===== config.mk =====
export PLATFORM = asap7
export DESIGN_NAME = keypad_entry_tx
export DESIGN_NICKNAME = d
export VERILOG_FILES = /design/src/rtl/keypad_entry_tx.sv
export SDC_FILE = /design/constraint.sdc
export NUM_CORES = 1
export LEC_CHECK = 0
export ABC_AREA = 1
export BUFFER_PORTS_ARGS = -buffer_cell BUFx2_ASAP7_75t_R
export CAP_MARGIN = 10
export CORE_UTILIZATION = 60
export CORNER = BC
export DETAILED_ROUTE_END_ITERATION = 16
export PLACE_DENSITY = 0.88
export SKIP_LAST_GASP = 1
export SLEW_MARGIN = 5
export SYNTH_ARGS = -nofsm -noshare
export SYNTH_HDL_FRONTEND = slang
export SYNTH_SLANG_ARGS = --single-unit

===== constraint.sdc =====
# times in ps, capacitances in fF
create_clock -name clk -period 270 [get_ports clk]
set_input_delay 0 -clock clk [delete_from_list [all_inputs] [get_ports clk]]
set_output_delay 0 -clock clk [all_outputs]
set_load 5 [all_outputs]

===== src/rtl/keypad_entry_tx.sv =====
// Keypad transmitter: synchronizes and debounces 12 raw buttons, sends one 4-bit key code
// per accepted press over valid/ready. Define KEY_REPEAT_EN to auto-repeat held digit keys.
module keypad_entry_tx #(
   parameter int DB_CYCLES     = 16,
   parameter int REPEAT_CYCLES = 200
) (
   input  logic        clk,
   input  logic        rstn,
   input  logic [11:0] btn,
   output logic [3:0]  tx_code,
   output logic        tx_valid,
   input  logic        tx_ready,
   output logic        busy
);

   localparam logic [1:0] IDLE    = 2'd0;
   localparam logic [1:0] SEND    = 2'd1;
   localparam logic [1:0] RELEASE = 2'd2;
   localparam logic [7:0] DB_MATCH = 8'(DB_CYCLES);

   if (DB_CYCLES < 2 || DB_CYCLES > 255 || REPEAT_CYCLES < 1) begin : g_bad_cfg
      $error("keypad_entry_tx: DB_CYCLES must be 2..255 and REPEAT_CYCLES >= 1");
   end

   logic [11:0] sync_q;
   logic [11:0] s;
   logic [11:0] prev;
   logic [7:0]  cnt;
   logic [7:0]  cnt_next;
   logic [1:0]  state;
   logic        db_hit;
   logic        one_hot;
   logic [3:0]  key_idx;

   // NOTE: the synchronizer and debounce flops are async-reset too, so a fresh debounce
   // is always required after reset even if a key is still held.
   always_ff @(posedge clk or negedge rstn) begin
      if (!rstn) begin
         sync_q <= '0;
         s      <= '0;
         prev   <= '0;
         cnt    <= '0;
      end else begin
         sync_q <= btn;
         s      <= sync_q;
         prev   <= s;
         cnt    <= cnt_next;
      end
   end

   always_comb begin
      if (s != prev)
         cnt_next = '0;
      else if (cnt == 8'hFF)
         cnt_next = cnt;
      else
         cnt_next = cnt + 8'd1;
   end

   // Fires once per stable run: the edge where the count first lands on DB_CYCLES.
   assign db_hit  = (cnt_next == DB_MATCH) && (cnt_next != cnt);
   assign one_hot = (s != '0) && ((s & (s - 12'd1)) == '0);

   always_comb begin
      key_idx = 4'd0;
      for (int i = 0; i < 12; i++) begin
         if (s[i]) key_idx = 4'(i);
      end
   end

`ifdef KEY_REPEAT_EN
   localparam int            HW        = $clog2(REPEAT_CYCLES + 1);
   localparam logic [HW-1:0] HOLD_LAST = HW'(REPEAT_CYCLES - 1);

   logic [HW-1:0] hold;
   logic          repeat_key;

   // Only digits repeat, and only while that same single key stays down.
   assign repeat_key = (tx_code <= 4'd9) && (s == (12'd1 << tx_code));
`endif

   always_ff @(posedge clk or negedge rstn) begin
      if (!rstn) begin
         state    <= IDLE;
         tx_valid <= 1'b0;
         tx_code  <= 4'd0;
`ifdef KEY_REPEAT_EN
         hold     <= '0;
`endif
      end else begin
         case (state)
            IDLE: begin
               if (one_hot && db_hit) begin
                  state    <= SEND;
                  tx_valid <= 1'b1;
                  tx_code  <= key_idx;
               end
            end
            SEND: begin
               if (tx_ready) begin
                  state    <= RELEASE;
                  tx_valid <= 1'b0;
`ifdef KEY_REPEAT_EN
                  hold     <= '0;
`endif
               end
            end
            RELEASE: begin
               if (s == '0 && db_hit) begin
                  state <= IDLE;
               end
`ifdef KEY_REPEAT_EN
               else if (repeat_key) begin
                  if (hold == HOLD_LAST) begin
                     state    <= SEND;
                     tx_valid <= 1'b1;
                     hold     <= '0;
                  end else begin
                     hold <= hold + HW'(1);
                  end
               end else begin
                  hold <= '0;
               end
`endif
            end
            default: begin
               state    <= IDLE;
               tx_valid <= 1'b0;
            end
         endcase
      end
   end

   assign busy = (state != IDLE);

endmodule


# Word level (Yosys, flattened, before mapping)
# Cells that the tools add are included.
# Widths: inputs -> output; s select.
# op_classes
add_sub_neg,2
eq_ne,9
n_mux,20
bitwise,2
reduce_logical,12
# op_table
operator,count
$mux 4,10
$logic_not 12->1,2
$mux 8,2
$and 12x12->12,1
$ne 12x12->1,1
$reduce_bool 12->1,1
$sub 12x1->12 const B,1
$add 8x1->8 const B,1
$eq 8x5->1 const B,1
$eq 8x8->1 const B,1
$ne 8x8->1,1
$mux 2,3
$ne 2x2->1 const B,3
$pmux 2 s3,1
$reduce_and 3->1,2
$logic_and 1x1->1,4
$mux 1,3
$pmux 1 s3,1
$eq 2x1->1 const B,1
$eq 2x2->1 const B,1
$logic_not 2->1,1
$reduce_and 2->1,1
$reduce_bool 2->1,1
$not 1->1,1
# totals
ff_bits,51
input_bits,15
output_inout_bits,6
word_cells,52

# Depth between registers and ports, before layout
# Gate-level depths: netlist (run 1).
# logic_depth
word_depth,11
ltp_mapped,11
mapped_depth_nobuf,11

# Worst setup path after synthesis (run 1)
# Ideal clock, no wire load.
# synth_timing
kind,register to register
start,register s[2]
end,register tx_code[0]
setup_ps,15.3
arrival_ps,192.3
required_time_ps,254.7
setup_slack_ps,62.4
path_stages_with_launch,11
n_path_buf,0
period_less_slack_ps,207.6
cell_sequence,DFFASRHQNx1 XNOR2x1 NAND2x1 NOR2x1 NAND2x2 NOR2x2 AOI21x1 INVx2 NOR2x2 NAND3x2 OAI21x1
# synth_via
elab_chain_len,10
word_cells_on_any_way,22
cone_classes,add/sub (1); eq/ne (3); mux (11); bitwise (1); reduce/logical (6)
# synth_lines
item,line,source
start: declaration,26,logic [11:0] s;
start signal: assignment,45,s <= sync_q;
"parallel branches: the longest is 10 deep, another holds $sub 12x1->12",n/a,
end signal: assignment,96,tx_code <= key_idx;
end: declaration,10,"output logic [3:0] tx_code,"
# Parallel ways; which one is timed is not known.
# A chain may end at the register's enable or synchronous reset.

# Worst setup path in the final report (run 1)
# layout_timing
start,register s[7]
end,register tx_code[1]
# layout_via
elab_chain_len,6
word_cells_on_any_way,17
cone_classes,add/sub (1); eq/ne (3); mux (6); bitwise (1); reduce/logical (6)
# layout_lines
item,line,source
$sub 12x1->12 or $ne 12x12->1 (tied branches),"62, 52",
$and 12x12->12 or $mux 8 (tied branches),"62, 52",
$logic_not 12->1 (tied with other cells),62,assign one_hot = (s != '0) && ((s & (s - 12'd1)) == '0);
"$logic_and 1x1->1, on equally long branches","62, 61",
$logic_and 1x1->1,93,if (one_hot && db_hit) begin
$reduce_and 2->1 (no source line),n/a,
# Several ways; a longest one is shown, not always the timed one.

==> metrics.md, run 1 <==
| Metric | Value |
|---|---|
| Status | completed |
| Warnings from Yosys | 1 |
| Simple-gate area share of the yosys netlist | 0.2126 |
| Drt total wl | 669 um |
| Crit share post-route | 0.8564 |
| Layout cell share with drive strength beyond 1 | 0.3919 |
| Worst VDD drop | 3448 uV |
| All-Layer GR Usage | 0.08647 |
| Final Setup Violations | 0 |
| Final hold vios | 0 |
| Complex-gate fraction of the synthesized area | 0.1022 |
| Worst Setup Start Kind | flop |
| Synth-to-layout area growth | 28.98% |
| Dpl cells | 351 |
| Routability cong. | 0.5569 |
| Synth Instances | 226 |
| Synthesized area | 37.24 um2 |
| Pre-Repair DR Iteration Count | 4 |
| CP endpoint kind | flop |
| CP Class | flop to flop |
| Highest clock rate | 4325 MHz |
| First-pass GRT wire length | 1.082 mm |
| Congestion Overflow GR | 0 |
| Crit-path cells | XOR2x1 -> NOR2x1 -> NAND2x1 -> NOR2x1 -> NAND2x2 -> NOR3x2 -> NAND3x1 -> OAI21x1 -> OAI21x1 |
| Cell Count, Final, Fillers Out | 426 |
| Yosys top cell area share | 0.5192 |
| Yosys cell types | 28 |
| Post-synth top cells | DFFASRHQNx1 (51), INVx1 (40), NOR2x1 (16) |
| Multi-input logic area | 15.38 um2 |
| DP HPWL | 382.3 um |
| Ys async rst share | 1.000 |
| Clock Latency Late Sink | 44 ps |
| Slew HR | 0.6655 |
| Synthesized area per cell | 0.1648 um2 |
| Clk root buf | BUFx2 |
| XOR/XNOR Fraction of Synth Area | 0.09475 |
| Avg Vias per Cell | 5.526 |
| Die area | 97.56 um2 |
| Die Y | 9.877 um |
| Power Total | 466.9 uW |
| Initial Utilization | 0.6291 |
| Clock Sinks | 51 |
| Die width | 9.877 um |
| Routed via count | 2354 |
| Crit Path Max Fanout | 6 |
| Post-synthesis sequential area ratio | 0.5192 |
| Clock slew at reported path FFs | 37 ps |
| PwrDens | 9721 nW/um2 |
| CTS tree | done |
| Prevailing post-synth register cell | DFFASRHQNx1 |
| CP max-delay cell | DFFASRHQNx1 |
| Setup WS pre-CTS | 50.06 ps |
| Layout Nets | 384 |
| Post-synthesis adder-cell area fraction | 0.003524 |
| Layout Skew | 6.236 ps |
| Count leader, synth | DFFASRHQNx1 |
| Critical Path AT | 261 ps |
| Total negative slack | 0 ps |
| Clk buf depth | 2 |
| Leak pwr | 22.28 nW |
| Vias in the first global route | 2292 |
| Top cell type by total area after synthesis | DFFASRHQNx1 |
| # diodes | 0 |
| MaxCap Viol Count | 0 |
| RSZ-0062 raised after global routing | false |
| Max stage delay on crit path | 70 ps |
| Row count | 28 |
| Setup WS post-layout | 38.78 ps |
| Register Area | 19.33 um2 |
| Post-layout min period | 231.2 ps |
| Worst Tran Pin Value | 107.0 ps |
| Total core area | 59.19 um2 |
| Synth area leaders | DFFASRHQNx1 (52%), INVx1 (4.7%), OAI21x1 (4.1%), NOR2x1 (3.8%), NAND2x1 (3.5%) |
| Num CTS Buffers | 5 |
| DRT iter0 DRCs | 55 |
| IO buf count | 20 |
| Synth Register Bits | 51 |
| H-Tree Depth | 2 |
| CTS resizes | 0 |
| Req. time, crit path | 300 ps |
| Slew Viols, Final | 0 |
| DRT antenna net count | 0 |
| DR WL/cell | 1.570 um |
| Largest family of logic cells by synthesized area | simple AND/OR/NAND/NOR gates |
| Hold crit path type | input port to async pin |
| Largest net degree at the start of global routing | 31 |
| # fillers | 240 |
| Remaining DRCs | 0 |
| Ports | 21 |
| Hold WS | 0.6000 ps |
-- metrics by stage --
step                instance area, um2  utilization
global route                     48.03       0.8113
CTS                              47.66       0.8052
detailed placement               42.37       0.7158
global placement                 42.37       0.7158
floorplan                        39.42            -
finish                           48.03       0.8113
-- final timing paths --
kind                              endpoint  slack [ps]  depth (start not counted)  startpoint
worst min-delay path             sync_q[3]         0.6                          4        rstn
max in group asynchronous        sync_q[1]         195                          5        rstn
worst max register to register  tx_code[1]          39                          9        s[7]
min in group clk                  state[1]           2                          6    tx_ready
worst min register to register        s[6]          31                          1   sync_q[6]
worst max-delay path            tx_code[1]          39                          9        s[7]
-- worst max-delay path: cells and delay by family, from the launching register on --
family	cells	cell delay, ps
DFF	1	70
and+or+nand+nor	6	96
AOI/OAI and AO/OA	2	22
xor gates and xnor gates	1	24
-- state kept, by name (all words and copies together) (netlist names) --
register and flops:
tx_code 4, cnt 8, s 12, prev 12, state 2, sync_q 12, tx_valid 1
-- report_power, final --
part	internal, mW	switching (mW)	total [mW]
clock	0.0566	0.0969	0.154
sequential	0.212	0.0132	0.225
combinational	0.0430	0.0451	0.0881
-- logic make-up after synthesis --
family | after synthesis
buffers and inverters | 51
AOI/OAI and AO/OA | 34
other | 1
adders and majority gates | 1
and+or+nand+nor | 67
DFF | 51
xor gates and xnor gates | 21
-- repair_timing --
item	4_1_cts	5_1_grt
hold buffers	62	5
endpoints found under the hold margin	66	5
setup buffers	0	0
-- metal layers --
| metal | track usage | wire length [um] | vias up |
|---|---|---|---|
| M2 | 0.1695 | 205 | 1313 |
| M6 | 0 | 0 | 0 |
| M1 | - | - | 894 |
| M7 | 0 | 0 | - |
| M4 | 0.02232 | 55 | 13 |
| M3 | 0.2065 | 396 | 132 |
| M5 | 0.01723 | 11 | 2 |
-- area by class of cell --
class / instances / area share
sequential: 51 / 0.4026
multi-input combinational: 123 / 0.3203
timing repair buffer: 87 / 0.1321
inverter: 50 / 0.04857
tie: 51 / 0.04645
tap: 56 / 0.03400
clock buffer: 6 / 0.01245
clock inverter: 2 / 0.003643
-- layout by cell type, fill, tap and decap left out, types with 5 or more instances in the layout --
| master | instances |
|---|---|
| NAND2x1 | 15 |
| NAND2x2 | 8 |
| NOR2x2 | 9 |
| XNOR2x1 | 7 |
| INVx2 | 10 |
| BUFx2 | 92 |
| XOR2x2 | 5 |
| XNOR2x2 | 5 |
| AND2x2 | 5 |
| AO21x1 | 9 |
| TIEHIx1 | 51 |
| INVx1 | 40 |
| DFFASRHQNx1 | 51 |
| OAI21x1 | 13 |
| NOR2x1 | 16 |
| AOI21x1 | 5 |
Note: power is estimated with default switching activity, not from simulation.
==> run 2: changes to the inputs <==
--- a/config.mk
+++ b/config.mk
@@ -6,12 +6,12 @@
 export NUM_CORES = 1
 export LEC_CHECK = 0
 export ABC_AREA = 1
-export BUFFER_PORTS_ARGS = -buffer_cell BUFx2_ASAP7_75t_R
-export CAP_MARGIN = 10
+export CAP_MARGIN = 0
 export CORE_UTILIZATION = 60
 export CORNER = BC
 export DETAILED_ROUTE_END_ITERATION = 16
-export PLACE_DENSITY = 0.88
+export DONT_BUFFER_PORTS = 1
+export PLACE_DENSITY = 0.85
 export SKIP_LAST_GASP = 1
 export SLEW_MARGIN = 5
 export SYNTH_ARGS = -nofsm -noshare
==> run 2 against run 1 <==
  * Fmax increased by 0.78%
  * Wire length down 10%
  * Global-route usage shrank 0.39 points
==> metrics.md, run 2 (same netlist as run 1, synthesis figures left out) <==
| Metric | Value |
|---|---|
| Status | completed (unchanged) |
| Total negative slack | 0 ps (unchanged) |
| Row count | 28 (unchanged) |
| Worst VDD drop | 2986 uV (was 3448 uV) |
| Leak pwr | 21.81 nW (was 22.28 nW) |
| Cell Count, Final, Fillers Out | 422 (was 426) |
| Clk buf depth | 2 (unchanged) |
| RSZ-0062 raised after global routing | false (unchanged) |
| Highest clock rate | 4358 MHz (was 4325 MHz) |
| Clock slew at reported path FFs | 36 ps (was 37 ps) |
| Die Y | 9.877 um (unchanged) |
| Combinational power share | 0.196 (was 0.189) |
| GR M2 Demand/Resource | 0.1636 (was 0.1695) |
| Post-Route Utilization | 0.8039 (was 0.8113) |
| Crit share post-route | 0.8498 (was 0.8564) |
| Crit Path Max Fanout | 6 (unchanged) |
| Remaining DRCs | 0 (unchanged) |
| Vias in the first global route | 2252 (was 2292) |
| Int Pwr | 291.5 uW (was 311.7 uW) |
| Worst Tran Pin Value | 95.15 ps (was 107.0 ps) |
| Layout Nets | 380 (was 384) |
| Hold WS | 3.103 ps (was 0.6000 ps) |
| CP Class | flop to flop (unchanged) |
| Initial Utilization | 0.6291 (unchanged) |
| Ports | 21 (unchanged) |
| First-pass GRT wire length | 1.022 mm (was 1.082 mm) |
| CP endpoint kind | flop (unchanged) |
| DRT antenna net count | 0 (unchanged) |
| All-Layer GR Usage | 0.08257 (was 0.08647) |
| Clk root buf | BUFx2 (unchanged) |
| IO buf count | 0 (was 20) |
| PwrDens | 9340 nW/um2 (was 9721 nW/um2) |
| Routed via count | 2288 (was 2354) |
| Largest net degree at the start of global routing | 32 (was 31) |
| Drt total wl | 600 um (was 669 um) |
| Congestion Overflow GR | 0 (unchanged) |
| Power Total | 444.5 uW (was 466.9 uW) |
| Final hold vios | 0 (unchanged) |
| Worst Setup Start Kind | flop (unchanged) |
| MaxCap Viol Count | 0 (unchanged) |
| Post-CTS Setup Inserts | 0 (unchanged) |
| Critical Path AT | 258 ps (was 261 ps) |
| Pre-Repair DR Iteration Count | 3 (was 4) |
| Slew Viols, Final | 0 (unchanged) |
| Die area | 97.56 um2 (unchanged) |
| Clock Latency Late Sink | 44 ps (about the same) |
| Total core area | 59.19 um2 (unchanged) |
| Hold crit path type | input port to flop (was input port to async pin) |
| Slew HR | 0.7027 (was 0.6655) |
| Num CTS Buffers | 5 (unchanged) |
| DR WL/cell | 1.422 um (was 1.570 um) |
| Commonest non-fill, non-tap cells in the layout | BUFx2 (89), DFFASRHQNx1 (51), TIEHIx1 (51) (was BUFx2 (92), DFFASRHQNx1 (51), TIEHIx1 (51)) |
| Commonest non-fill, non-tap cell in the layout | BUFx2 (unchanged) |
| GRT Max-Usage Layer | M3 (unchanged) |
| Setup WS post-layout | 40.56 ps (was 38.78 ps) |
| Req. time, crit path | 298 ps (was 300 ps) |
| Placed Area | 40.91 um2 (was 42.37 um2) |
| NetSw | 153.0 uW (was 155.2 uW) |
| # diodes | 0 (unchanged) |
| Regs by FF count | prev: 12 flops, s: 12 flops, sync_q: 12 flops (unchanged) |
| DRT iter0 DRCs | 53 (was 55) |
| Layout cell share with drive strength beyond 1 | 0.3852 (was 0.3919) |
| M4 Usage GRT | 0.02852 (was 0.02232) |
| Grt M3 use | 0.1880 (was 0.2065) |
| Avg Vias per Cell | 5.422 (was 5.526) |
| Fin area | 47.59 um2 (was 48.03 um2) |
| DP HPWL | 375.5 um (was 382.3 um) |
| Sw Share | 0.3442 (was 0.3324) |
| Dpl cells | 331 (was 351) |
| CTS tree | done (unchanged) |
| Post-layout min period | 229.4 ps (was 231.2 ps) |
| Setup WS pre-CTS | 50.07 ps (was 50.06 ps) |
| Layout Skew | 5.575 ps (was 6.236 ps) |
| Die width | 9.877 um (unchanged) |
| H-Tree Depth | 2 (unchanged) |
| Clock Sinks | 51 (unchanged) |
| Clock power frac | 0.298 (was 0.329) |
| Synth-to-layout area growth | 27.80% (was 28.98%) |
| Final Setup Violations | 0 (unchanged) |
| Routability cong. | 0.5243 (was 0.5569) |
| Seq pwr share | 0.506 (was 0.482) |
==> run 2: cell types whose count changed in the layout (fill, tap and decap cells not counted), sizes merged <==
cell	previous run	this run
BUF	93	89
==> run 2: repair_timing <==
action                                 CTS  global route
endpoints found under the hold margin   66             0
hold buffers                            83             0
resized for setup                        0             0
==> run 2: path summary, 6_finish.rpt <==
path	endpoint	from	cells past startpoint	slack, ps
max	tx_code[0]	s[2]	10	41
min	state[1]	tx_ready	6	3
max reg2reg	tx_code[0]	s[2]	10	41
min reg2reg	s[11]	sync_q[11]	1	32
max in group asynchronous	sync_q[5]	rstn	5	232
min in group asynchronous	state[1]	rstn	5	7
==> run 2: area by class of cell <==
type / count / area (um2)
clock buffers: 6 / 0.4374
clock inverters: 2 / 0.1895
fillers: 225 / 11.61
inverters: 50 / 2.333
multi-input cells: 123 / 15.38
flip-flops and latches: 51 / 19.33
well taps: 56 / 1.633
tie cells: 51 / 2.231
repair buffers: 83 / 6.051
==> run 2: routing by layer <==
metal	share of wire	wire length [um]
M7	0	0
M4	0.087	52
M5	0.015	9
M3	0.57	340
M2	0.33	198
M6	0	0
==> run 2: power groups by stage <==
stage | combinational (mW) | clock, mW | sequential (mW)
detailed placement | 0.0542 | 0 | 0.231
global placement | 0.0534 | 0 | 0.230
CTS | 0.0850 | 0.132 | 0.225
global route | 0.0908 | 0.139 | 0.226
finish | 0.0870 | 0.133 | 0.225
floorplan | 0.0528 | 0 | 0.229
==> run 2: worst max-delay path, stage by stage (launching register included) <==
cell and delay, ps:
DFFASRHQNx1 70, XNOR2x1 25, NAND2x1 11, NOR2x1 14, NAND2x2 11, NOR2x2 12
AOI21x1 19, INVx2 10, NOR2x2 10, NAND3x2 15, OAI21x1 13
==> run 3: changes to the inputs <==
==> constraint.sdc (replaced) <==
# times in ps, capacitances in fF
create_clock -name clk -period 240 [get_ports clk]
set_input_delay 0 -clock clk [delete_from_list [all_inputs] [get_ports clk]]
set_output_delay 0 -clock clk [all_outputs]
set_load 5 [all_outputs]
==> run 3 against run 2 <==
  * The run now ends with hold timing unresolved
  * Sequential cell count stayed put
  * Wire length is 2.7% higher
  * Clock-buffer cell count stayed put
  * Design area is 0.40% higher
  * Clock skew is 0.22 ps lower
  * Power is 18% higher
  * First-iteration DRC count is 30% lower
  * Global-route usage is 0.25 points higher
  * Largest power group unchanged
==> metrics.md, run 3 (same netlist as run 1, synthesis figures left out) <==
| Metric | Value |
|---|---|
| Layout Skew | 5.356 ps (was 5.575 ps) |
| CP Class | flop to flop (unchanged) |
| Power Total | 526.4 uW (was 444.5 uW) |
| Dpl cells | 332 (was 331) |
| Critical Path AT | 258 ps (about the same) |
| Num CTS Buffers | 5 (unchanged) |
| CTS resizes | 0 (unchanged) |
| Clk root buf | BUFx2 (unchanged) |
| DP HPWL | 363.5 um (was 375.5 um) |
| Worst Tran Pin Value | 109.3 ps (was 95.15 ps) |
| Max stage delay on crit path | 70 ps (about the same) |
| Commonest non-fill, non-tap cell in the layout | BUFx2 (unchanged) |
| Die Y | 9.877 um (unchanged) |
| Vias in the first global route | 2268 (was 2252) |
| Initial Utilization | 0.6291 (unchanged) |
| CP endpoint kind | flop (unchanged) |
| All-Layer GR Usage | 0.08511 (was 0.08257) |
| Post-layout min period | 228.4 ps (was 229.4 ps) |
| Slew HR | 0.6586 (was 0.7027) |
| Req. time, crit path | 270 ps (was 298 ps) |
| DRT iter0 DRCs | 37 (was 53) |
| Die width | 9.877 um (unchanged) |
| Leak pwr | 22.03 nW (was 21.81 nW) |
| Pre-Repair DR Iteration Count | 3 (unchanged) |
| Slew Viols, Final | 0 (unchanged) |
| IO buf count | 0 (unchanged) |
| R2R depth | 10 (unchanged) |
| Remaining DRCs | 0 (unchanged) |
| Total core area | 59.19 um2 (unchanged) |
| Cell Count, Final, Fillers Out | 422 (unchanged) |
| Die area | 97.56 um2 (unchanged) |
| DR WL/cell | 1.460 um (was 1.422 um) |
| Ports | 21 (unchanged) |
| Layout Nets | 380 (unchanged) |
| PwrDens | 11020 nW/um2 (was 9340 nW/um2) |
| Total negative slack | 0 ps (unchanged) |
| H-Tree Depth | 2 (unchanged) |
| Clock slew at reported path FFs | 37 ps (was 36 ps) |
| # fillers | 240 (was 225) |
| Status | complete, but fails checks (was completed) |
| Clk buf depth | 2 (unchanged) |
| Synth-to-layout area growth | 28.31% (was 27.80%) |
| Drt total wl | 616 um (was 600 um) |
| Stages on worst setup path | 10 (unchanged) |
| Fin area | 47.78 um2 (was 47.59 um2) |
| Final hold vios | 2 (was 0) |
| CTS tree | done (unchanged) |
| Largest net degree at the start of global routing | 32 (unchanged) |
| Multi-input logic area | 15.38 um2 (unchanged) |
| Regs by FF count | prev: 12 flops, s: 12 flops, sync_q: 12 flops (unchanged) |
| Layout cell share with drive strength beyond 1 | 0.3852 (unchanged) |
| Post-Route Utilization | 0.8071 (was 0.8039) |
| Clock Latency Late Sink | 45 ps (was 44 ps) |
| Setup WS pre-CTS | 20.30 ps (was 50.07 ps) |
| DRT antenna net count | 0 (unchanged) |
| Crit-path cells | XNOR2x1 -> NAND2x1 -> NOR2x1 -> NAND2x2 -> NOR2x2 -> AOI21x1 -> INVx2 -> NOR2x2 -> NAND3x2 -> OAI21x1 (unchanged) |
| Final Setup Violations | 0 (unchanged) |
| Failing checks | hold timing |
| Placed Area | 41.00 um2 (was 40.91 um2) |
| Worst VDD drop | 2918 uV (was 2986 uV) |
| Highest clock rate | 4379 MHz (was 4358 MHz) |
| Worst Setup Start Kind | flop (unchanged) |
| Congestion Overflow GR | 0 (unchanged) |
| Crit share post-route | 0.9516 (was 0.8498) |
| Buffer and inverter count on the worst path | 1 (unchanged) |
| Crit Path Max Fanout | 6 (unchanged) |
| Critical path's top delay family | simple AND/OR/NAND/NOR gates (unchanged) |
| CP max-delay cell | DFFASRHQNx1 (unchanged) |
| Setup WS post-layout | 11.62 ps (was 40.56 ps) |
| Row count | 28 (unchanged) |
| First-pass GRT wire length | 1.063 mm (was 1.022 mm) |
| RSZ-0062 raised after global routing | false (unchanged) |
| Routed via count | 2289 (was 2288) |
| Hold crit path type | input port to async pin (was input port to flop) |
| MaxCap Viol Count | 0 (unchanged) |
| Routability cong. | 0.5242 (was 0.5243) |
| Commonest non-fill, non-tap cells in the layout | BUFx2 (87), DFFASRHQNx1 (51), TIEHIx1 (51) (was BUFx2 (89), DFFASRHQNx1 (51), TIEHIx1 (51)) |
| Register Area | 19.33 um2 (unchanged) |
| CP most frequent cell | NOR2x2 (unchanged) |
| Clock Sinks | 51 (unchanged) |
| Avg Vias per Cell | 5.424 (was 5.422) |
| # diodes | 0 (unchanged) |
| Post-CTS Setup Inserts | 0 (unchanged) |
| Hold WS | -0.7388 ps (was 3.103 ps) |
## run 3: path summary, 6_finish.rpt
| kind | startpoint | slack, ps | endpoint |
|---|---|---|---|
| min in group clk | tx_ready | 3 | state[1] |
| worst min-delay path | rstn | -0.7 | cnt[2] |
| worst max register to register | s[2] | 12 | tx_code[2] |
| max in group asynchronous | rstn | 170 | s[9] |
| worst min register to register | sync_q[11] | 29 | s[11] |
| worst max-delay path | s[2] | 12 | tx_code[2] |
## run 3: final cells by class
type	instances	area share
sequential	51	0.4046
multi-input combinational	123	0.3219
timing repair buffer	83	0.1269
inverter	50	0.04883
tie	51	0.04669
tap	56	0.03418
clock buffer	6	0.01251
clock inverter	2	0.004272
## run 3: worst register-to-register path: stages, from the launching register on
cell,delay [ps]
DFFASRHQNx1,70
XNOR2x1,26
NAND2x1,11
NOR2x1,13
NAND2x2,11
NOR2x2,12
AOI21x1,19
INVx2,10
NOR2x2,11
NAND3x2,16
OAI21x1,13
## run 3: repair_timing
action                                 4_1_cts  5_1_grt
setup endpoints to repair                    0        0
hold buffers                                82        0
endpoints found under the hold margin       66        0
## run 3: report_power, final
part | total (mW) | leakage [nW] | internal, mW | switching [mW]
sequential | 0.253 | 5.78 | 0.239 | 0.0140
clock | 0.175 | 0.609 | 0.0651 | 0.110
combinational | 0.0988 | 15.6 | 0.0488 | 0.0500
## run 3: metal layers
metal	vias up	global-route usage	routed length, um
M7	-	0	0
M6	0	0	0
M5	0	0.02024	9
M4	11	0.02646	53
M3	115	0.1918	348
M2	1275	0.1738	205
M1	888	-	-
